<file path="src/rtl/serial_wide_comparator_if.sv">
// Handshake and operand/result bundle for the nibble-serial magnitude comparator.
interface serial_wide_comparator_if #(
  parameter int unsigned WIDTH = 16
);
  logic             start;
  logic [WIDTH-1:0] a;
  logic [WIDTH-1:0] b;
  logic             cas_lt;
  logic             cas_gt;
  logic             cas_eq;
  logic             busy;
  logic             done;
  logic             lt;
  logic             gt;
  logic             eq;

  modport master (
    output start, a, b, cas_lt, cas_gt, cas_eq,
    input  busy, done, lt, gt, eq
  );

  modport slave (
    input  start, a, b, cas_lt, cas_gt, cas_eq,
    output busy, done, lt, gt, eq
  );
endinterface

</file>
<file path="src/rtl/serial_wide_comparator.sv">
// Unsigned WIDTH-bit compare, one 4-bit cascade step per cycle, LSB nibble first.
// Result encoding on lt/gt/eq matches a 4-bit cascaded comparator stage.
module serial_wide_comparator #(
  parameter int unsigned WIDTH = 16
) (
  input logic                    clk,
  input logic                    rst_n,
  serial_wide_comparator_if.slave bus
);
  localparam int unsigned NIBBLES = WIDTH / 4;
  localparam int unsigned IdxW    = (NIBBLES > 1) ? $clog2(NIBBLES) : 1;

  typedef enum logic [0:0] {StIdle, StRun} state_e;

  state_e           r_state;
  state_e           w_state_next;
  logic [IdxW-1:0]  r_idx;
  logic [WIDTH-1:0] r_a;
  logic [WIDTH-1:0] r_b;
  // Result vectors are {lt, gt, eq}.
  logic [2:0]       r_res;
  logic [2:0]       r_out;
  logic             r_done;

  logic             w_accept;
  logic             w_last;
  logic [3:0]       w_a_nib;
  logic [3:0]       w_b_nib;
  logic [2:0]       w_seed;
  logic [2:0]       w_step;

  always_comb begin
    w_accept = (r_state == StIdle) && bus.start;
    w_last   = (r_idx == IdxW'(NIBBLES - 1));
    w_a_nib  = r_a[3:0];
    w_b_nib  = r_b[3:0];

    // Seed normalised to one-hot, priority eq > gt > lt, all-zero treated as eq.
    if (bus.cas_eq)      w_seed = 3'b001;
    else if (bus.cas_gt) w_seed = 3'b010;
    else if (bus.cas_lt) w_seed = 3'b100;
    else                 w_seed = 3'b001;

    if (w_a_nib > w_b_nib)      w_step = 3'b010;
    else if (w_a_nib < w_b_nib) w_step = 3'b100;
    else                        w_step = r_res;
  end

  always_ff @(posedge clk or negedge rst_n) begin
    if (!rst_n) r_state <= StIdle;
    else        r_state <= w_state_next;
  end

  always_comb begin
    w_state_next = r_state;
    unique case (r_state)
      StIdle:  if (bus.start) w_state_next = StRun;
      StRun:   if (w_last)    w_state_next = StIdle;
      default: w_state_next = StIdle;
    endcase
  end

  always_comb begin
    bus.busy = (r_state == StRun);
    bus.done = r_done;
    bus.lt   = r_out[2];
    bus.gt   = r_out[1];
    bus.eq   = r_out[0];
  end

  // Operands shift right so the active nibble is always in [3:0].
  always_ff @(posedge clk or negedge rst_n) begin
    if (!rst_n) begin
      r_idx  <= '0;
      r_a    <= '0;
      r_b    <= '0;
      r_res  <= 3'b000;
      r_out  <= 3'b000;
      r_done <= 1'b0;
    end else begin
      r_done <= 1'b0;
      if (w_accept) begin
        r_a   <= bus.a;
        r_b   <= bus.b;
        r_idx <= '0;
        r_res <= w_seed;
      end else if (r_state == StRun) begin
        r_a   <= r_a >> 4;
        r_b   <= r_b >> 4;
        r_res <= w_step;
        r_idx <= r_idx + IdxW'(1);
        if (w_last) begin
          r_out  <= w_step;
          r_done <= 1'b1;
        end
      end
    end
  end
endmodule

</file>
<file path="src/flat_wrapper.sv">
// flat-port wrapper written by rule: the top's interface ports become plain ports
module serial_wide_comparator_flat 
#(
  parameter int unsigned WIDTH = 16
)
  (clk, rst_n, bus_start, bus_a, bus_b, bus_cas_lt, bus_cas_gt, bus_cas_eq, bus_busy, bus_done, bus_lt, bus_gt, bus_eq);
  serial_wide_comparator_if #(.WIDTH(WIDTH)) bus_i ();
  input logic clk;
  input logic rst_n;
  input wire logic [$bits(bus_i.start)-1:0] bus_start;
  input wire logic [$bits(bus_i.a)-1:0] bus_a;
  input wire logic [$bits(bus_i.b)-1:0] bus_b;
  input wire logic [$bits(bus_i.cas_lt)-1:0] bus_cas_lt;
  input wire logic [$bits(bus_i.cas_gt)-1:0] bus_cas_gt;
  input wire logic [$bits(bus_i.cas_eq)-1:0] bus_cas_eq;
  output wire logic [$bits(bus_i.busy)-1:0] bus_busy;
  output wire logic [$bits(bus_i.done)-1:0] bus_done;
  output wire logic [$bits(bus_i.lt)-1:0] bus_lt;
  output wire logic [$bits(bus_i.gt)-1:0] bus_gt;
  output wire logic [$bits(bus_i.eq)-1:0] bus_eq;
  assign bus_i.start = bus_start;
  assign bus_i.a = bus_a;
  assign bus_i.b = bus_b;
  assign bus_i.cas_lt = bus_cas_lt;
  assign bus_i.cas_gt = bus_cas_gt;
  assign bus_i.cas_eq = bus_cas_eq;
  assign bus_busy = bus_i.busy;
  assign bus_done = bus_i.done;
  assign bus_lt = bus_i.lt;
  assign bus_gt = bus_i.gt;
  assign bus_eq = bus_i.eq;
  serial_wide_comparator #(.WIDTH(WIDTH)) u_core (.clk(clk), .rst_n(rst_n), .bus(bus_i));
endmodule
</file>
<file path="config.mk">
export PLATFORM = asap7
export DESIGN_NAME = serial_wide_comparator_flat
export DESIGN_NICKNAME = d
export VERILOG_FILES = /design/src/rtl/serial_wide_comparator_if.sv /design/src/rtl/serial_wide_comparator.sv /design/src/flat_wrapper.sv
export SDC_FILE = /design/constraint.sdc
export NUM_CORES = 1
export LEC_CHECK = 0
export BUFFER_PORTS_ARGS = -buffer_cell BUFx4_ASAP7_75t_R
export CAP_MARGIN = 20
export CELL_PAD_IN_SITES_DETAIL_PLACEMENT = 0
export CELL_PAD_IN_SITES_GLOBAL_PLACEMENT = 2
export CORE_MARGIN = 1
export CORE_UTILIZATION = 30
export CORNER = BC
export CTS_CLUSTER_DIAMETER = 20
export CTS_CLUSTER_SIZE = 14
export DETAILED_ROUTE_END_ITERATION = 7
export PLACE_DENSITY = 0.68
export SYNTH_ARGS = -nofsm -noshare
export SYNTH_HDL_FRONTEND = slang
export SYNTH_SLANG_ARGS = --single-unit
</file>
<file path="constraint.sdc">
# times in ps, capacitances in fF
create_clock -name clk -period 250 [get_ports clk]
set_clock_uncertainty 20 [all_clocks]
set_input_delay 12.5 -clock clk [delete_from_list [all_inputs] [get_ports clk]]
set_output_delay 12.5 -clock clk [all_outputs]
set_load 2 [all_outputs]
</file>
==> impl_metrics.toml <==
[sta]
tightest_slew_ps = 151.2
max_clock_freq_mhz = 4408
fin_crit_sh_pct = 90.75
hold_ws_ps = -3.008
rsz0062_at_grt = "no"
max_slew_margin_pct = 52.75
hold_viol = 2
setup_ws_ps = 23.12
final_max_slew_viol_count = 0
fin_crit_ps = 226.9
finalSetupViolCount = 0
setup_tns_ps = 0

[cells_and_area]
final_cell_area_um2 = 46.25
drive_gt1_share_pct = 51.48
fin_util_pct = 45.36
num-fill-cells = 579
n_antenna_cell = 0
layout.cells.non_filler = 445
layout.nets = 408
area_growth_pct = 46.65

[power_and_ir_drop]
p_leak_nw = 22.70
p_comb_share_pct = 44.6
p_switching_uw = 409.9
ir_drop_v = 0.006738
p_clk_share_pct = 12.9
total_power_mw = 1.166
sequentialPowerShare_pct = 42.5
swShare_pct = 35.17
powerDensity_nw_per_um2 = 25200
power.internal_uw = 755.6

[floorplan]
die_height_um = 12.25
start_util_pct = 30.93
die_w_um = 12.25
die-area_um2 = 150.1
rows = 37
core_um2 = 102.0
io_pins = 43

[setup_path]
reg2reg_to = "u_core.r_a[11]"
worstSetupPathType = "reg -> out"
reg2reg_from = "u_core.bus.busy"
critical_path_arrival_ps = 194
endpoint_kind = "output port"
cp_slowest_cell = "DFFASRHQNx1"
ff2ff_path_depth = 4
cp_max_fo = 13
reg2reg_setup_slack_ps = 54
crit_path_start_kind = "flip-flop"
crit_required_ps = 218
startpoint = "u_core.bus.busy"
slowest_delay_ps = 64
path_cells = "INVx1, BUFx4"

[logic_synthesis]
yosys.area.top_type_share_pct = 50.49
ys_warn_count = 1
synth_area_leader_cell = "DFFASRHQNx1"
synthCells = 204
synth_area_per_cell_um2 = 0.1546
yosysMostFrequentCell = "DFFASRHQNx1"
synthFlopType = "DFFASRHQNx1"
synthTopCellsByCount = "DFFASRHQNx1, OA211x2, NAND2x1"
yosysSeqAreaShare_pct = 50.49
synth-seq-cells = 42
ys_async_sr_fraction_pct = 100.0
synth_cell_type_count = 21
synth_area_leaders = "DFFASRHQNx1, OA211x2, NAND2x1, AOI21x1, BUFx2"
netlist_area_um2 = 31.54

[min_path]
hp-class = "in -> async"

[clock_network]
hold_buffers = 84
cts_root_buf = "BUFx2"
clock_latency_ps = 41
cts.path.max_buffers = 2
postCtsSetupRepairBufs = 0
htreeDepth = 2
cts_tree = "built"
cts_sinks = 42
cts_resized = 0
cts_buffers = 5
clkTransAtPathRegs_ps = 30

[place]
dp_cells = 353
pre_cts_ws_ps = 56.89
post_dp_cell_area_um2 = 39.35
place_congestion = 0.5273
numPortBuffers = 42
dpl.hpwl_um = 431

[drt]
viasPerCell = 5.670
wl_um = 656
drc = 0
wire_per_inst_um = 1.474
ant_nets = 0
firstDrtPassIters = 4
vias = 2523
drt_iter0_markers = 60

[global_routing]
globalRouteOverflowTotal = 0
grt.total_usage_pct = 5.643
grt_max_degree = 43
grt_pass1_vias = 2465
grt_pass1_wl_um = 1100

[run]
drv_cap = 0

[run_status]
failed_checks = "hold timing"
status = "complete, but fails checks"
## critical path, delay by kind of cell (launching register included)
| family | cells | cell delay, ps |
|---|---|---|
| buffers and inverters | 2 | 87 |
| flip-flops | 1 | 64 |
## final cells by class
| type | instances | area (um^2) | area share, % |
|---|---|---|---|
| clock buffer | 7 | 0.6707 | 1.450 |
| clock inverter | 1 | 0.1021 | 0.2207 |
| inverter | 17 | 0.7582 | 1.639 |
| multi-input combinational | 128 | 13.63 | 29.48 |
| sequential | 42 | 15.92 | 34.43 |
| tap | 74 | 2.158 | 4.666 |
| tie | 42 | 1.837 | 3.972 |
| timing repair buffer | 134 | 11.17 | 24.15 |
## cell families after synthesis
family	Yosys count	synth area share [%]
AND/OR/NAND/NOR	48	13.41
buffers and inverters	33	6.149
AO/OA/AOI/OAI	75	27.18
other	1	0.1387
flip-flops	42	50.49
XOR/XNOR	5	2.635
## worst max path at each step
stage | to | slack (ps)
after global routing | bus_busy | 13
final | bus_busy | 23
after floorplan | u_core.r_res[2] | 67
after detailed placement | u_core.bus.busy | 57
after CTS | bus_busy | 21
after global placement | u_core.bus.busy | 60
## per-layer routing
layer	track usage (%)	wire length (um)	vias up	part of all wire, %
M1	-	-	991	-
M2	12.48	265	1409	40
M3	11.35	318	94	48
M4	1.898	45	29	6.9
M5	1.852	26	0	4.0
M6	0	0	0	0
M7	0	0	-	0
## cell usage in the layout (no fill, tap or decap), types with 3 or more instances in the layout
cell type and n:
NAND2x1 34, OAI21x1 3, BUFx2 90, OR3x1 7
BUFx4 42, OA21x2 4, DFFASRHQNx1 42, AO21x1 6
INVx1 16, AOI21x1 23, BUFx3 7, TIEHIx1 42
OA211x2 38
## flip-flops by register name (all words and copies together) (netlist names)
name,flops
u_core.r_a,16
u_core.r_b,16
u_core.r_out,3
u_core.r_res,3
u_core.r_idx,2
u_core.bus.busy,1
u_core.bus.done,1
## power by group through the flow
stage | logic [mW] | clock network (mW) | registers (mW)
after floorplan | 0.398 | 0 | 0.487
after global placement | 0.473 | 0 | 0.503
after detailed placement | 0.475 | 0 | 0.504
after CTS | 0.523 | 0.154 | 0.496
after global routing | 0.545 | 0.161 | 0.504
final | 0.519 | 0.151 | 0.495
Power figures use the tool's default switching activity.
